## config.mk

```make
export PLATFORM = ihp-sg13g2
export DESIGN_NAME = uart_rx
export DESIGN_NICKNAME = d
export VERILOG_FILES = /design/src/rtl/uart_rx.sv
export SDC_FILE = /design/constraint.sdc
export NUM_CORES = 1
export LEC_CHECK = 0
export BUFFER_PORTS_ARGS = -buffer_cell sg13g2_buf_1
export CORE_AREA = 24 24 114 108
export DETAILED_ROUTE_END_ITERATION = 8
export DIE_AREA = 0 0 138 132
export PLACE_DENSITY_LB_ADDON = 0.25
export SETUP_SLACK_MARGIN = 0.1
export SLEW_MARGIN = 15
export SYNTH_ARGS = -nofsm -noshare
export SYNTH_HDL_FRONTEND = slang
export SYNTH_SLANG_ARGS = --single-unit
```

## constraint.sdc

```tcl
create_clock -name tick -period 2 [get_ports tick]
set_clock_uncertainty 0.1 [all_clocks]
set_input_delay 0.2 -clock tick [delete_from_list [all_inputs] [get_ports tick]]
set_output_delay 0.2 -clock tick [all_outputs]
set_load 0.02 [all_outputs]
```

## src/rtl/uart_rx.sv

```systemverilog
// rtl/uart_rx.sv - 8N1 serial receiver with mid-bit sampling; optional UART_RX_SYNC_EN input synchronizer
module uart_rx #(
  parameter int OVERSAMPLE = 16
) (
  input  logic       tick,
  input  logic       reset,
  input  logic       rx,
  output logic [7:0] data,
  output logic       done,
  output logic [2:0] state
);

  localparam int CW = $clog2(OVERSAMPLE);
  localparam logic [CW-1:0] HALF_M1 = CW'(OVERSAMPLE / 2 - 1);
  localparam logic [CW-1:0] FULL_M1 = CW'(OVERSAMPLE - 1);

  typedef enum logic [2:0] {
    S_IDLE  = 3'd0,
    S_START = 3'd1,
    S_DATA  = 3'd2,
    S_STOP  = 3'd3,
    S_DONE  = 3'd4,
    S_ERROR = 3'd5
  } state_t;

  state_t          state_q, state_d;
  logic [CW-1:0]   cnt_q, cnt_d;
  logic [2:0]      idx_q, idx_d;
  logic [7:0]      sh_q, sh_d;
  logic [7:0]      data_q, data_d;
  logic            rx_s;

`ifdef UART_RX_SYNC_EN
  // Two-flop synchronizer, preset to the idle level so reset never looks like a start bit
  logic [1:0] sync_q;
  always_ff @(posedge tick or posedge reset) begin
    if (reset) sync_q <= 2'b11;
    else       sync_q <= {sync_q[0], rx};
  end
  assign rx_s = sync_q[1];
`else
  assign rx_s = rx;
`endif

  always_ff @(posedge tick or posedge reset) begin
    if (reset) begin
      state_q <= S_IDLE;
      cnt_q   <= '0;
      idx_q   <= 3'd0;
      sh_q    <= 8'h00;
      data_q  <= 8'h00;
    end else begin
      state_q <= state_d;
      cnt_q   <= cnt_d;
      idx_q   <= idx_d;
      sh_q    <= sh_d;
      data_q  <= data_d;
    end
  end

  always_comb begin
    state_d = state_q;
    cnt_d   = cnt_q;
    idx_d   = idx_q;
    sh_d    = sh_q;
    data_d  = data_q;
    case (state_q)
      S_IDLE: begin
        cnt_d = '0;
        if (!rx_s) state_d = S_START;
      end
      S_START: begin
        cnt_d = cnt_q + 1'b1;
        if (cnt_q == HALF_M1) begin
          cnt_d = '0;
          idx_d = 3'd0;
          // A start bit that is gone by mid-bit was a glitch
          state_d = rx_s ? S_IDLE : S_DATA;
        end
      end
      S_DATA: begin
        cnt_d = cnt_q + 1'b1;
        if (cnt_q == FULL_M1) begin
          sh_d[idx_q] = rx_s;
          cnt_d       = '0;
          idx_d       = idx_q + 3'd1;
          if (idx_q == 3'd7) state_d = S_STOP;
        end
      end
      S_STOP: begin
        cnt_d = cnt_q + 1'b1;
        if (cnt_q == FULL_M1) begin
          cnt_d = '0;
          if (rx_s) begin
            state_d = S_DONE;
            data_d  = sh_q;
          end else begin
            state_d = S_ERROR;
          end
        end
      end
      S_DONE: begin
        state_d = S_IDLE;
      end
      S_ERROR: begin
        if (rx_s) state_d = S_IDLE;
      end
      default: begin
        state_d = S_IDLE;
        cnt_d   = '0;
      end
    endcase
  end

  assign data  = data_q;
  assign done  = (state_q == S_DONE);
  assign state = state_q;

endmodule

```

## ihp-sg13g2_excerpts/config.mk

```make
# From ihp-sg13g2/config.mk (excerpt)
# A value set with ?= is a default, which the design's own settings replace.
export DONT_USE_CELLS += \
sg13g2_lgcp_1 \
sg13g2_sighold \
sg13g2_slgcp_1 \
sg13g2_dfrbp_2
export MIN_ROUTING_LAYER    ?= Metal2
export MAX_ROUTING_LAYER    ?= Metal5
```

## ihp-sg13g2_excerpts/tech.lef

```lef
# From ihp-sg13g2/lef/sg13g2_tech.lef (excerpt)
LAYER Metal2
  TYPE ROUTING ;
  DIRECTION VERTICAL ;
  PITCH 0.48 ;
  WIDTH 0.20 ;
END Metal2
LAYER Metal3
  TYPE ROUTING ;
  DIRECTION HORIZONTAL ;
  PITCH 0.42 ;
  WIDTH 0.20 ;
END Metal3
LAYER Metal4
  TYPE ROUTING ;
  DIRECTION VERTICAL ;
  PITCH 0.48 ;
  WIDTH 0.20 ;
END Metal4
LAYER Metal5
  TYPE ROUTING ;
  DIRECTION HORIZONTAL ;
  PITCH 0.42 ;
  WIDTH 0.20 ;
END Metal5
# From ihp-sg13g2/lef/sg13g2_stdcell.lef (excerpt)
SITE CoreSite
  CLASS CORE ;
  SIZE 0.48 BY 3.78 ;
END CoreSite
```

## ihp-sg13g2_excerpts/setRC.tcl

```tcl
# From ihp-sg13g2/setRC.tcl (excerpt)
# Resistance in kohm and capacitance in pF, per um of wire. Final timing uses extracted values instead.
set_layer_rc -layer Metal2 -resistance 2.53519E-03 -capacitance 1.69121E-04
set_layer_rc -layer Metal3 -resistance 1.54329E-03 -capacitance 1.82832E-04
set_layer_rc -layer Metal4 -resistance 6.31424E-04 -capacitance 1.66454E-04
set_layer_rc -layer Metal5 -resistance 6.84051E-04 -capacitance 8.57431E-05
set_wire_rc -signal -resistance 2.07259E-03 -capacitance 1.73072E-04
set_wire_rc -clock -resistance 2.48603E-03 -capacitance 1.44812E-04
```

## ihp-sg13g2_excerpts/cells.lib

```liberty
/* An excerpt, not the whole library; the values are those that the flow read. Cells: for some kinds
   of gate, the type with the most total area after synthesis (run 1). Some cells of the worst setup
   path after synthesis (run 1) are included. Some of that path's arcs have their delay table, in
   full. Of an arc's conditions, only those that set its delay on the path are kept. Other cells,
   attributes and tables are omitted. */
/* ihp-sg13g2/lib/sg13g2_stdcell_typ_1p20V_25C.lib */
library (sg13g2_stdcell_typ_1p20V_25C) {
  delay_model : table_lookup;
  capacitive_load_unit (1,pf);
  leakage_power_unit : "1pW";
  time_unit : "1ns";
  voltage_unit : "1V";
  input_threshold_pct_fall : 50;
  input_threshold_pct_rise : 50;
  nom_temperature : 25;
  nom_voltage : 1.2;
  output_threshold_pct_fall : 50;
  output_threshold_pct_rise : 50;
  slew_lower_threshold_pct_fall : 20;
  slew_lower_threshold_pct_rise : 20;
  slew_upper_threshold_pct_fall : 80;
  slew_upper_threshold_pct_rise : 80;
  operating_conditions (sg13g2_stdcell_typ_1p20V_25C) {
    process : 1;
    temperature : 25;
    voltage : 1.2;
  }
  lu_table_template (TIMING_DELAY_7x7ds1) {
    variable_1 : input_net_transition;
    variable_2 : total_output_net_capacitance;
  }
  cell (sg13g2_and4_1) {
    area : 14.5152;
    pin (X) {
      direction : "output";
      function : "(A*B*C*D)";
      timing () {
        related_pin : "C";
        timing_sense : positive_unate;
        timing_type : combinational;
        cell_rise (TIMING_DELAY_7x7ds1) {
          index_1 ("0.0186, 0.0966, 0.174, 0.3294, 0.6408, 1.263, 2.5074");
          index_2 ("0.001, 0.0234, 0.039, 0.0648, 0.108, 0.18, 0.3");
          values ( \
            "0.135677, 0.218892, 0.264012, 0.336482, 0.456441, 0.65585, 0.988265", \
            "0.163985, 0.247489, 0.292928, 0.36531, 0.48539, 0.684994, 1.01794", \
            "0.185561, 0.270213, 0.315775, 0.388469, 0.508559, 0.708161, 1.04128", \
            "0.219531, 0.307341, 0.353256, 0.42628, 0.546785, 0.74646, 1.07889", \
            "0.270197, 0.363509, 0.410133, 0.483019, 0.603446, 0.803371, 1.13614", \
            "0.337828, 0.445484, 0.495133, 0.56716, 0.688023, 0.887675, 1.21953", \
            "0.431613, 0.562597, 0.6174, 0.694354, 0.817206, 1.01706, 1.35046" \
          );
        }
      }
    }
    pin (A) {
      direction : "input";
      capacitance : 0.00236977;
    }
    pin (B) {
      direction : "input";
      capacitance : 0.00249579;
    }
    pin (C) {
      direction : "input";
      capacitance : 0.00249119;
    }
    pin (D) {
      direction : "input";
      capacitance : 0.00249915;
    }
  }
  cell (sg13g2_buf_8) {
    area : 23.5872;
    cell_leakage_power : 692.69;
    pin (X) {
      direction : "output";
      function : "A";
    }
    pin (A) {
      direction : "input";
      capacitance : 0.00856578;
    }
  }
  cell (sg13g2_dfrbpq_1) {
    area : 48.9888;
    cell_leakage_power : 510.516;
    pin (Q) {
      direction : "output";
      function : "IQ";
      timing () {
        related_pin : "CLK";
        timing_sense : non_unate;
        timing_type : rising_edge;
        cell_rise (TIMING_DELAY_7x7ds1) {
          index_1 ("0.0186, 0.0966, 0.174, 0.3294, 0.6408, 1.263, 2.5074");
          index_2 ("0.001, 0.0234, 0.039, 0.0648, 0.108, 0.18, 0.3");
          values ( \
            "0.156312, 0.221556, 0.264872, 0.336742, 0.456284, 0.655461, 0.98727", \
            "0.193883, 0.259702, 0.303134, 0.374646, 0.494267, 0.693571, 1.02603", \
            "0.219552, 0.28525, 0.328671, 0.400172, 0.519756, 0.718981, 1.05283", \
            "0.258003, 0.323679, 0.367198, 0.438686, 0.558207, 0.75734, 1.0894", \
            "0.313349, 0.378983, 0.422406, 0.494019, 0.613563, 0.812697, 1.14462", \
            "0.389671, 0.455303, 0.498808, 0.570266, 0.689911, 0.889149, 1.22102", \
            "0.492522, 0.55849, 0.601935, 0.673454, 0.793027, 0.992345, 1.32417" \
          );
        }
      }
    }
    pin (CLK) {
      direction : "input";
      capacitance : 0.00276968;
    }
    pin (D) {
      direction : "input";
      capacitance : 0.00141962;
    }
    pin (RESET_B) {
      direction : "input";
      capacitance : 0.00508666;
    }
    ff (IQ,IQN) {
      clear : "RESET_B'";
      clocked_on : "CLK";
      next_state : "D";
    }
  }
  cell (sg13g2_mux2_1) {
    area : 18.144;
    cell_leakage_power : 246.339;
    pin (X) {
      direction : "output";
      function : "(!S*A0)+(S*A1)";
      timing () {
        related_pin : "S";
        timing_sense : negative_unate;
        timing_type : combinational;
        when : "(A0 * !A1)";
        cell_fall (TIMING_DELAY_7x7ds1) {
          index_1 ("0.0186, 0.0966, 0.174, 0.3294, 0.6408, 1.263, 2.5074");
          index_2 ("0.001, 0.0234, 0.039, 0.0648, 0.108, 0.18, 0.3");
          values ( \
            "0.138607, 0.204684, 0.240811, 0.299048, 0.395457, 0.555442, 0.821987", \
            "0.171992, 0.237997, 0.274246, 0.332492, 0.428918, 0.58914, 0.855724", \
            "0.193266, 0.259153, 0.295551, 0.353757, 0.450214, 0.610351, 0.876965", \
            "0.223782, 0.289763, 0.326061, 0.384371, 0.480781, 0.640974, 0.90745", \
            "0.268417, 0.334422, 0.370815, 0.429111, 0.525507, 0.685743, 0.952196", \
            "0.330238, 0.396961, 0.433315, 0.491585, 0.588106, 0.748273, 1.01484", \
            "0.412935, 0.481315, 0.517845, 0.576458, 0.672935, 0.833431, 1.0999" \
          );
        }
      }
    }
    pin (A0) {
      direction : "input";
      capacitance : 0.00278055;
    }
    pin (A1) {
      direction : "input";
      capacitance : 0.00288461;
    }
    pin (S) {
      direction : "input";
      capacitance : 0.00505031;
    }
  }
}
```

# Yosys cells after proc, flatten, opt, wreduce, memory -nomap -nowiden
# Cells that the tools add are included.
# word_totals
ff_bits	26
inputBits	3
# op_classes
add_sub_neg	2
order_cmp	2
eq_ne	14
mux	18
n_reduce_logical	9
# op_table
operator	n
two-way mux 3 bit	8
one-hot mux 3 bit (5 select lines)	1
inequality test 2 bit (second input constant)	6
one-hot mux 4 bit (3 select lines)	1
equality test 3 bit (second input constant)	3
bitwise mux 8 bit	1
two-way mux 4 bit	2
equality test 3 x 2 -> 1 bit (second input constant)	2
one-hot mux 3 bit (2 select lines)	1
AND reduction 3 bit	2
AND reduction 6 bit	1
adder 4 x 1 -> 4 bit (second input constant)	1
equality test 4 x 3 -> 1 bit (second input constant)	1
equality test 4 bit (second input constant)	1
less-than comparator 3 x 4 -> 1 bit (second input constant)	1
OR reduction 2 bit	2
adder 3 x 1 -> 3 bit (second input constant)	1
demux 1 bit (select 3 bit)	1
equality test 3 x 1 -> 1 bit (second input constant)	1
>= comparator 3 x 1 -> 1 bit (second input constant)	1
zero test 3 bit	1
two-way mux 1 bit	2
two-way mux 2 bit	1
AND reduction 2 bit	1
2 further kinds	2

# Logic depth before layout (Yosys ltp)
# Gate-level depths: netlist (run 1).
# logic_depth
word_depth	5
depth_mapped	6
ltp_nobuf	4

# Worst setup path after synthesis (run 1)
# No wires, ideal clock.
# synth_path
path_kind	register -> register
from	register cnt_q[0]
to	register data_q[0], in the netlist data[0]
arrival_time_ns	0.909
setup_slack_ns	0.869
path_stages_with_launch	7
path_buffers	3
synth_period_minus_slack_ns	1.131
path_cell_list	dfrbpq_1 > buf_8 > and4_1 > buf_8 > and4_1 > buf_8 > mux2_1
# synth_via
elab_chain_len	2
# synth_lines
item	line	text
start: declaration	27	logic [CW-1:0] cnt_q, cnt_d;
start signal: assignment	54	cnt_q <= cnt_d;
equality test 4 bit	92	if (cnt_q == FULL_M1) begin
AND reduction 3 bit (no line)	n/a	
end signal: assignment	57	data_q <= data_d;
end: declaration	30	logic [7:0] data_q, data_d;
# Every way passes these cells.
# A chain may end at the register's enable or synchronous reset.

# Final worst setup path (run 1)
# layout_path
from	register cnt_q[1]
to	register data_q[7], in the netlist data[7]
# Same word-level chain as after synthesis.

# The excerpt's cells in the synthesized netlist (run 1)
# synth_cell_usage
lib_cell	n	total_area_um2
dfrbpq_1	26	1273.7
mux2_1	18	326.6
buf_8	5	117.9
and4_1	3	43.5
types not in the excerpt (21)	77	694.8
all cells	129	2456.6

# Cell delays on the worst setup path before layout (run 1)
# No wires, ideal clock.
# synth_launch
path_kind	register -> register
launch_clk_at_ns	0.0000
# synth_path_arcs
lib_cell	arc	edge_in_out	input_transition_ns	fanout	output_load_pF	cell_delay_ns
dfrbpq_1	CLK->Q	rise->rise	0.0000	1	0.0087	0.1698
buf_8	A->X	rise->rise	0.0467	9	0.0263	0.0795
and4_1	D->X	rise->rise	0.0278	1	0.0087	0.1715
buf_8	A->X	rise->rise	0.0615	6	0.0178	0.0833
and4_1	C->X	rise->rise	0.0244	1	0.0087	0.1664
buf_8	A->X	rise->rise	0.0606	8	0.0408	0.0919
mux2_1	S->X	rise->fall	0.0353	1	0.0014	0.1470
# synth_capture
arrival_time_ns	0.9094
required_ns	1.7779
setup_slack_ns	0.8686

==> results.yml, run 1 <==
drt:
  postRouteAntennaNets: 0
  vias: 981
  routedWlPerCell_um: 24.7
  dr.pass1.iters: 4
  drt_iter0_drc: 75
  drt_wl_total_mm: 3.73
  drc_errors: 0
  drt-vias-per-instance: 6.50
logic_synthesis:
  ys_ff_latch: 26
  synth_top_area_frac: 0.518
  synthDistinctLibCells: 25
  yosysSeqAreaShare: 0.518
  synth.largest_area_cell: "dfrbpq_1"
  synthMostInstantiatedCell: "dfrbpq_1"
  synth_cells: 129
  ys.flop_type: "dfrbpq_1"
  yosysWarnings: 1
  ys_top_cells_by_area: "dfrbpq_1 (52%), mux2_1 (13%), buf_8 (4.8%)"
  synth_common_cells: "dfrbpq_1 (26), mux2_1 (18), nor2_1 (10)"
  syn-cell-area_mm2: 0.00246
  mappedNetlistNets: 132
  syn_avg_cell_area_um2: 19.0
pwr:
  share_comb_of_total_power: 0.014
  powerDensity_mw_per_mm2: 356
  vdd_drop_max_mv: 1.31
  clkPwrFrac: 0.228
  seqPwrFrac: 0.758
  p_switching_w: 0.000123
  p_leak_nw: 296
  power.internal_w: 0.000790
  netSwitchingFraction: 0.135
grt:
  grt_max_degree: 9
  grt_pass1_wl_mm: 6.03
  globalRouteTotalUtil: 0.0300
  antenna_found_initial: 0
  grt_pass1_vias: 1028
  grt_overflow: 0
timing:
  finalCritPeriodShare: 0.653
  slew_viol_final: 0
  maxSlewHeadroom: 0.903
  setup_tns_ps: 0
  worst_pin_slew_ps: 243
  fmax_ghz: 0.765
  hold_viol_final: 0
  fin_crit_ps: 1310
  rsz0062_at_grt: "false"
  finalSetupViolCount: 0
  drv_fanout: 0
floorplanning:
  die_h_um: 132
  core_mm2: 0.00713
  die_area_mm2: 0.0182
  die_w_um: 138
  fp-row-count: 21
  pin_count: 15
  taps: 0
  start_util: 0.345
finish:
  nNetsFinal: 154
  area_delta_synth_final_pct: 4.43
  antenna_cells: 0
  post-route-util: 0.360
  drive_gt1_frac: 0.0331
clock_network:
  clock_latency_ps: 200
  cts_tree: "built"
  cts.sinks: 26
  root_buffer: "buf_4"
  cts.path.max_buffers: 2
  cts_max_level: 2
  path_clk_slew_ps: 50
  hold_buffers: 0
  numCtsBuffers: 5
  cts_setup_buffers: 0
  cts.repair.resized: 0
critical_path:
  crit_type: "reg -> reg"
  cp-start-kind: "register"
  worstPathRequired_ps: 1980
  cp.arrival_ps: 1290
  end_kind: "register"
  critPathMaxFanout: 8
worst_hold_path:
  hold_path.class: "in -> async"
run_status:
  status: "finished clean"
flow_run:
  cap_violations: 0
place:
  port_buffers: 14
  hpwlAfterDp_mm: 2.80
  place_congestion: 0.484
==> final cells by class <==
| type | instances | area (µm²) |
|---|---|---|
| repair buffers | 24 | 174 |
| multi-input cells | 87 | 996 |
| clock buffers | 5 | 72.6 |
| fillers | 443 | 4560 |
| inverters | 7 | 38.1 |
| clock inverters | 2 | 10.9 |
| flip-flops and latches | 26 | 1270 |
==> routing by layer <==
| metal | wire [µm] | vias to the layer above | GRT usage |
|---|---|---|---|
| Metal1 | - | 520 | - |
| Metal4 | 131 | 0 | 0 |
| Metal5 | 0 | - | 0 |
| Metal2 | 1780 | 440 | 0.0704 |
| Metal3 | 1820 | 21 | 0.0516 |
==> sequential cells by signal, summed over array words and instances (netlist names) <==
name	flops
state	3
sh_q	8
data	8
idx_q	3
cnt_q	4
==> power by group through the flow <==
stage / Sequential, W / Combinational [W] / Clock, W
floorplan: 0.000701 / 0.0000101 / 0
global placement: 0.000701 / 0.0000132 / 0
detailed placement: 0.000701 / 0.0000132 / 0
CTS: 0.000692 / 0.0000134 / 0.000215
global route: 0.000691 / 0.0000148 / 0.000239
finish: 0.000692 / 0.0000130 / 0.000208
==> critical path, cell delays in order, from the launching register on <==
cell and delay (ps):
dfrbpq_1 260, and4_1 270, and4_1 340, mux2_1 210
==> path summary, 6_finish.rpt <==
kind | startpoint | end | slack (ps) | depth (start not counted)
min in group tick | rx | state[1] | 190 | 4
max in group asynchronous | reset | idx_q[0] | 1330 | 3
worst min-delay path | reset | sh_q[6] | 160 | 2
worst max register to register | cnt_q[1] | data[7] | 690 | 3
worst max-delay path | cnt_q[1] | data[7] | 690 | 3
worst min register to register | data[0] | data[0] | 220 | 1
==> through the flow <==
step | setup WS (ps) | hold slack (ps) | total power [W] | cells | instance area, µm²
floorplan | 869 | 194 | 0.000711 | 129 | 2460
global placement | 736 | 206 | 0.000714 | 144 | 2480
detailed placement | 712 | 209 | 0.000714 | 144 | 2480
CTS | 689 | 154 | 0.000920 | 151 | 2570
global route | 611 | 155 | 0.000945 | 151 | 2570
finish | 693 | 159 | 0.000913 | 151 | 2570
==> placed cells by master, fill, tap and decap left out, types with 2 or more instances in the layout <==
master,count
or2_1,2
a221oi_1,2
a21oi_1,6
a21o_1,3
nand2b_1,2
nor4_1,4
buf_1,24
and4_1,3
dfrbpq_1,26
inv_1,9
nor2b_1,6
nor3_1,5
nand2_1,6
nand3b_1,2
buf_4,5
nand3_1,6
o21ai_1,6
nor2_1,10
mux2_1,18
a22oi_1,2
==> kinds of logic (layout without fill, tap and decap cells) <==
group,count (synthesis),count (layout),synth area share
AOI/OAI and AO/OA,19,19,0.0805
and+or+nand+nor,49,49,0.186
buffers and inverters,16,38,0.0761
muxes,18,18,0.133
xor gates and xnor gates,1,1,0.00591
DFF,26,26,0.518
Note: power is estimated with default switching activity, not from simulation.
==> inputs of run 2 (changes only) <==
- clock period: 2 -> 1.4 ns (I/O delays scaled with it)
==> results.yml, run 2 (same netlist as run 1, synthesis figures left out) <==
floorplanning:
  die_area_mm2: 0.0182
  pin_count: 15
  die_w_um: 138
  die_h_um: 132
  start_util: 0.345
  taps: 0
  core_mm2: 0.00713
  fp-row-count: 21
drt:
  vias: 995
  drt-vias-per-instance: 6.42
  postRouteAntennaNets: 0
  dr.pass1.iters: 4
  drt_wl_total_mm: 3.93
  routedWlPerCell_um: 25.4
  drc_errors: 0
  drt_iter0_drc: 59
finish:
  area_delta_synth_final_pct: 5.83
  mostFrequentLayoutCells: "buf_1 (27), dfrbpq_1 (24), mux2_1 (18)"
  num-fill-cells: 466
  nNetsFinal: 158
  final_common_cell: "buf_1"
  post-route-util: 0.365
  drive_gt1_frac: 0.0516
  antenna_cells: 0
timing:
  fmax_ghz: 0.826
  slew_viol_final: 0
  setup_tns_ps: 0
  finalSetupViolCount: 0
  whs_ps: 135
  maxSlewHeadroom: 0.904
  fin_crit_ps: 1210
  finalCritPeriodShare: 0.864
  rsz0062_at_grt: "true"
  drv_fanout: 0
  worst_pin_slew_ps: 242
  hold_viol_final: 0
run_status:
  status: "finished clean"
clock_network:
  numCtsBuffers: 5
  cts.sinks: 26
  cts_tree: "built"
  hold_buffers: 0
  cts.path.max_buffers: 2
  cts_max_level: 2
  path_clk_slew_ps: 60
  root_buffer: "buf_4"
  clock_latency_ps: 200
critical_path:
  cp.arrival_ps: 1190
  path_cells: "inv_1 -> nor2_1 -> and4_1 -> mux2_1"
  worstPathRequired_ps: 1380
  critPathMaxFanout: 8
  crit_type: "reg -> reg"
  critPathMaxStageDelay_ps: 340
  crit_slowest_cell: "and4_1"
  cp-start-kind: "register"
  end_kind: "register"
grt:
  globalRouteTotalUtil: 0.0307
  gr-max-usage-layer: "Metal2"
  antenna_found_initial: 0
  grt_pass1_wl_mm: 6.28
  use_metal4: 0
  grtUsagemetal3: 0.0503
  grt_pass1_vias: 1015
  grtUsagemetal2: 0.0757
  grt_max_degree: 9
  grt_overflow: 0
flow_run:
  cap_violations: 0
place:
  place_congestion: 0.485
  port_buffers: 14
  hpwlAfterDp_mm: 3.05
worst_hold_path:
  hold_path.class: "in -> reg"
pwr:
  vdd_drop_max_mv: 1.84
  p_leak_nw: 289
  powerDensity_mw_per_mm2: 504
## run 2: path summary, 6_finish.rpt
| path | startpoint | to | slack [ps] | depth (start not counted) |
|---|---|---|---|---|
| worst min-delay path | rx | state[0] | 140 | 3 |
| worst min register to register | data[1] | data[1] | 220 | 1 |
| min in group asynchronous | reset | data[7] | 150 | 2 |
| worst max-delay path | state[1] | data[2] | 190 | 4 |
| worst max register to register | state[1] | data[2] | 190 | 4 |
| max in group asynchronous | reset | idx_q[2] | 790 | 3 |
## run 2: timing repair
item / in CTS / in global routing
setup endpoints to repair: 0 / 3
setup buffers: 0 / 0
gates resized for setup: 0 / 3
## run 2: critical path: cells and delay by family (launching register included)
family	cells	cell delay, ps
and+or+nand+nor	2	430
muxes	1	210
DFF	1	270
buffers and inverters	1	70
## run 2: power breakdown
| group | internal [W] | switching [W] |
|---|---|---|
| registers | 0.000987 | 0.00000183 |
| logic | 0.00000566 | 0.0000137 |
| clock network | 0.000137 | 0.000165 |
| total | 0.00113 | 0.000181 |
## run 2: layout make-up
class                      count  area, µm²  area share
sequential                    26       1280       0.491
timing repair buffer          28        205      0.0789
multi-input combinational     87        996       0.383
clock buffer                   5       72.6      0.0279
clock inverter                 2       10.9     0.00419
inverter                       7       38.1      0.0147
## run 2: per-layer routing
layer   vias up  share of wire  routed length (µm)
Metal1      529              -                   -
Metal2      456           0.53                2080
Metal3       10           0.47                1830
Metal4        0         0.0066                  26
Metal5        -              0                   0
## run 2: per-stage QoR
stage                     area, µm²  std cells  total power, W  setup slack (ps)
after floorplan                2460        129         0.00102               269
after global placement         2510        148         0.00102               174
after detailed placement       2510        148         0.00102               148
after CTS                      2590        155         0.00132               132
after global routing           2600        155         0.00135              96.3
final                          2600        155         0.00131               190
==> inputs of run 3 (changes only) <==
- CORE_AREA: 24 24 114 108 -> 18 18 103 106
- DIE_AREA: 0 0 138 132 -> 0 0 121 124
==> results.yml, run 3 (same netlist as run 1, synthesis figures left out) <==
drt:
  drt_wl_total_mm: 3.84
  routedWlPerCell_um: 24.3
  drc_errors: 0
  drt_iter0_drc: 59
  dr.pass1.iters: 4
  postRouteAntennaNets: 0
  drt-vias-per-instance: 6.37
  vias: 1006
timing:
  setup_tns_ps: 0
  rsz0062_at_grt: "true"
  hold_viol_final: 0
  whs_ps: 109
  finalCritPeriodShare: 0.870
  fin_crit_ps: 1220
  slew_viol_final: 0
  worst_pin_slew_ps: 243
  finalSetupViolCount: 0
  drv_fanout: 0
  maxSlewHeadroom: 0.903
  fmax_ghz: 0.821
flow_run:
  cap_violations: 0
finish:
  final_common_cell: "buf_1"
  area_delta_synth_final_pct: 7.09
  nNetsFinal: 161
  stdcell_count: 158
  antenna_cells: 0
  mostFrequentLayoutCells: "buf_1 (28), dfrbpq_1 (25), mux2_1 (18)"
  drive_gt1_frac: 0.0633
  num-fill-cells: 476
  post-route-util: 0.358
pwr:
  vdd_drop_max_mv: 1.98
  powerDensity_mw_per_mm2: 497
  p_leak_nw: 302
floorplanning:
  die_w_um: 121
  die_h_um: 124
  taps: 0
  fp-row-count: 23
  core_mm2: 0.00734
  pin_count: 15
  die_area_mm2: 0.0150
  start_util: 0.334
critical_path:
  cp.arrival_ps: 980
  crit_type: "reg -> out"
  end_kind: "primary output"
  cp-start-kind: "register"
  critPathMaxFanout: 6
  worstPathRequired_ps: 1160
grt:
  grt_pass1_wl_mm: 6.34
  grt_overflow: 0
  globalRouteTotalUtil: 0.0382
  grt_max_degree: 9
  antenna_found_initial: 0
  grt_pass1_vias: 1055
place:
  port_buffers: 14
  place_congestion: 0.455
  dp_cells: 148
  hpwlAfterDp_mm: 2.87
clock_network:
  numCtsBuffers: 5
  clock_latency_ps: 200
  cts.sinks: 26
  path_clk_slew_ps: 50
  cts_max_level: 2
  cts.path.max_buffers: 2
  hold_buffers: 0
  cts_tree: "built"
  root_buffer: "buf_4"
worst_hold_path:
  hold_path.class: "in -> reg"
run_status:
  status: "finished clean"
==> run 3: layout make-up <==
type / count / area [µm²] / share of cell area
repair buffers: 31 / 236 / 0.0897
flip-flops and latches: 26 / 1280 / 0.485
clock inverters: 2 / 10.9 / 0.00414
inverters: 7 / 38.1 / 0.0145
clock buffers: 5 / 72.6 / 0.0276
multi-input cells: 87 / 998 / 0.379
==> run 3: report_power, final <==
part	internal [W]	switching [W]	total, W
Sequential	0.000987	0.00000191	0.000989
Clock	0.000137	0.000163	0.000300
Combinational	0.00000526	0.0000134	0.0000186
==> run 3: worst paths after layout <==
path / endpoint / slack [ps] / depth (start not counted) / startpoint
max reg2reg: state[0] / 200 / 6 / cnt_q[1]
max: done / 180 / 5 / state[2]
min: state[0] / 110 / 3 / rx
min in group asynchronous: idx_q[1] / 120 / 2 / reset
max in group asynchronous: cnt_q[0] / 770 / 3 / reset
min reg2reg: data[3] / 220 / 1 / data[3]
==> run 3: layer usage <==
metal	track usage	wire length, µm	vias to the layer above
Metal5	0	0	-
Metal4	0	80	0
Metal3	0.0596	1770	16
Metal2	0.0968	1990	456
Metal1	-	-	534
==> run 3: stage by stage <==
stage	worst slack (ps)	area, µm²	power (W)
after CTS	132	2590	0.00132
after global placement	174	2510	0.00102
after global routing	74.5	2630	0.00135
after detailed placement	146	2510	0.00102
final	182	2630	0.00131
after floorplan	269	2460	0.00102
==> run 3: timing repair <==
item / in CTS / in global routing
setup endpoints to repair: 0 / 12
gates resized for setup: 0 / 4
setup buffers: 0 / 3
==> run 3: worst max-delay path, stage by stage, from the launching register on <==
cell      delay [ps]
dfrbpq_1         240
buf_2            130
buf_1            130
nand2_1           90
nor2_1            60
buf_1            130
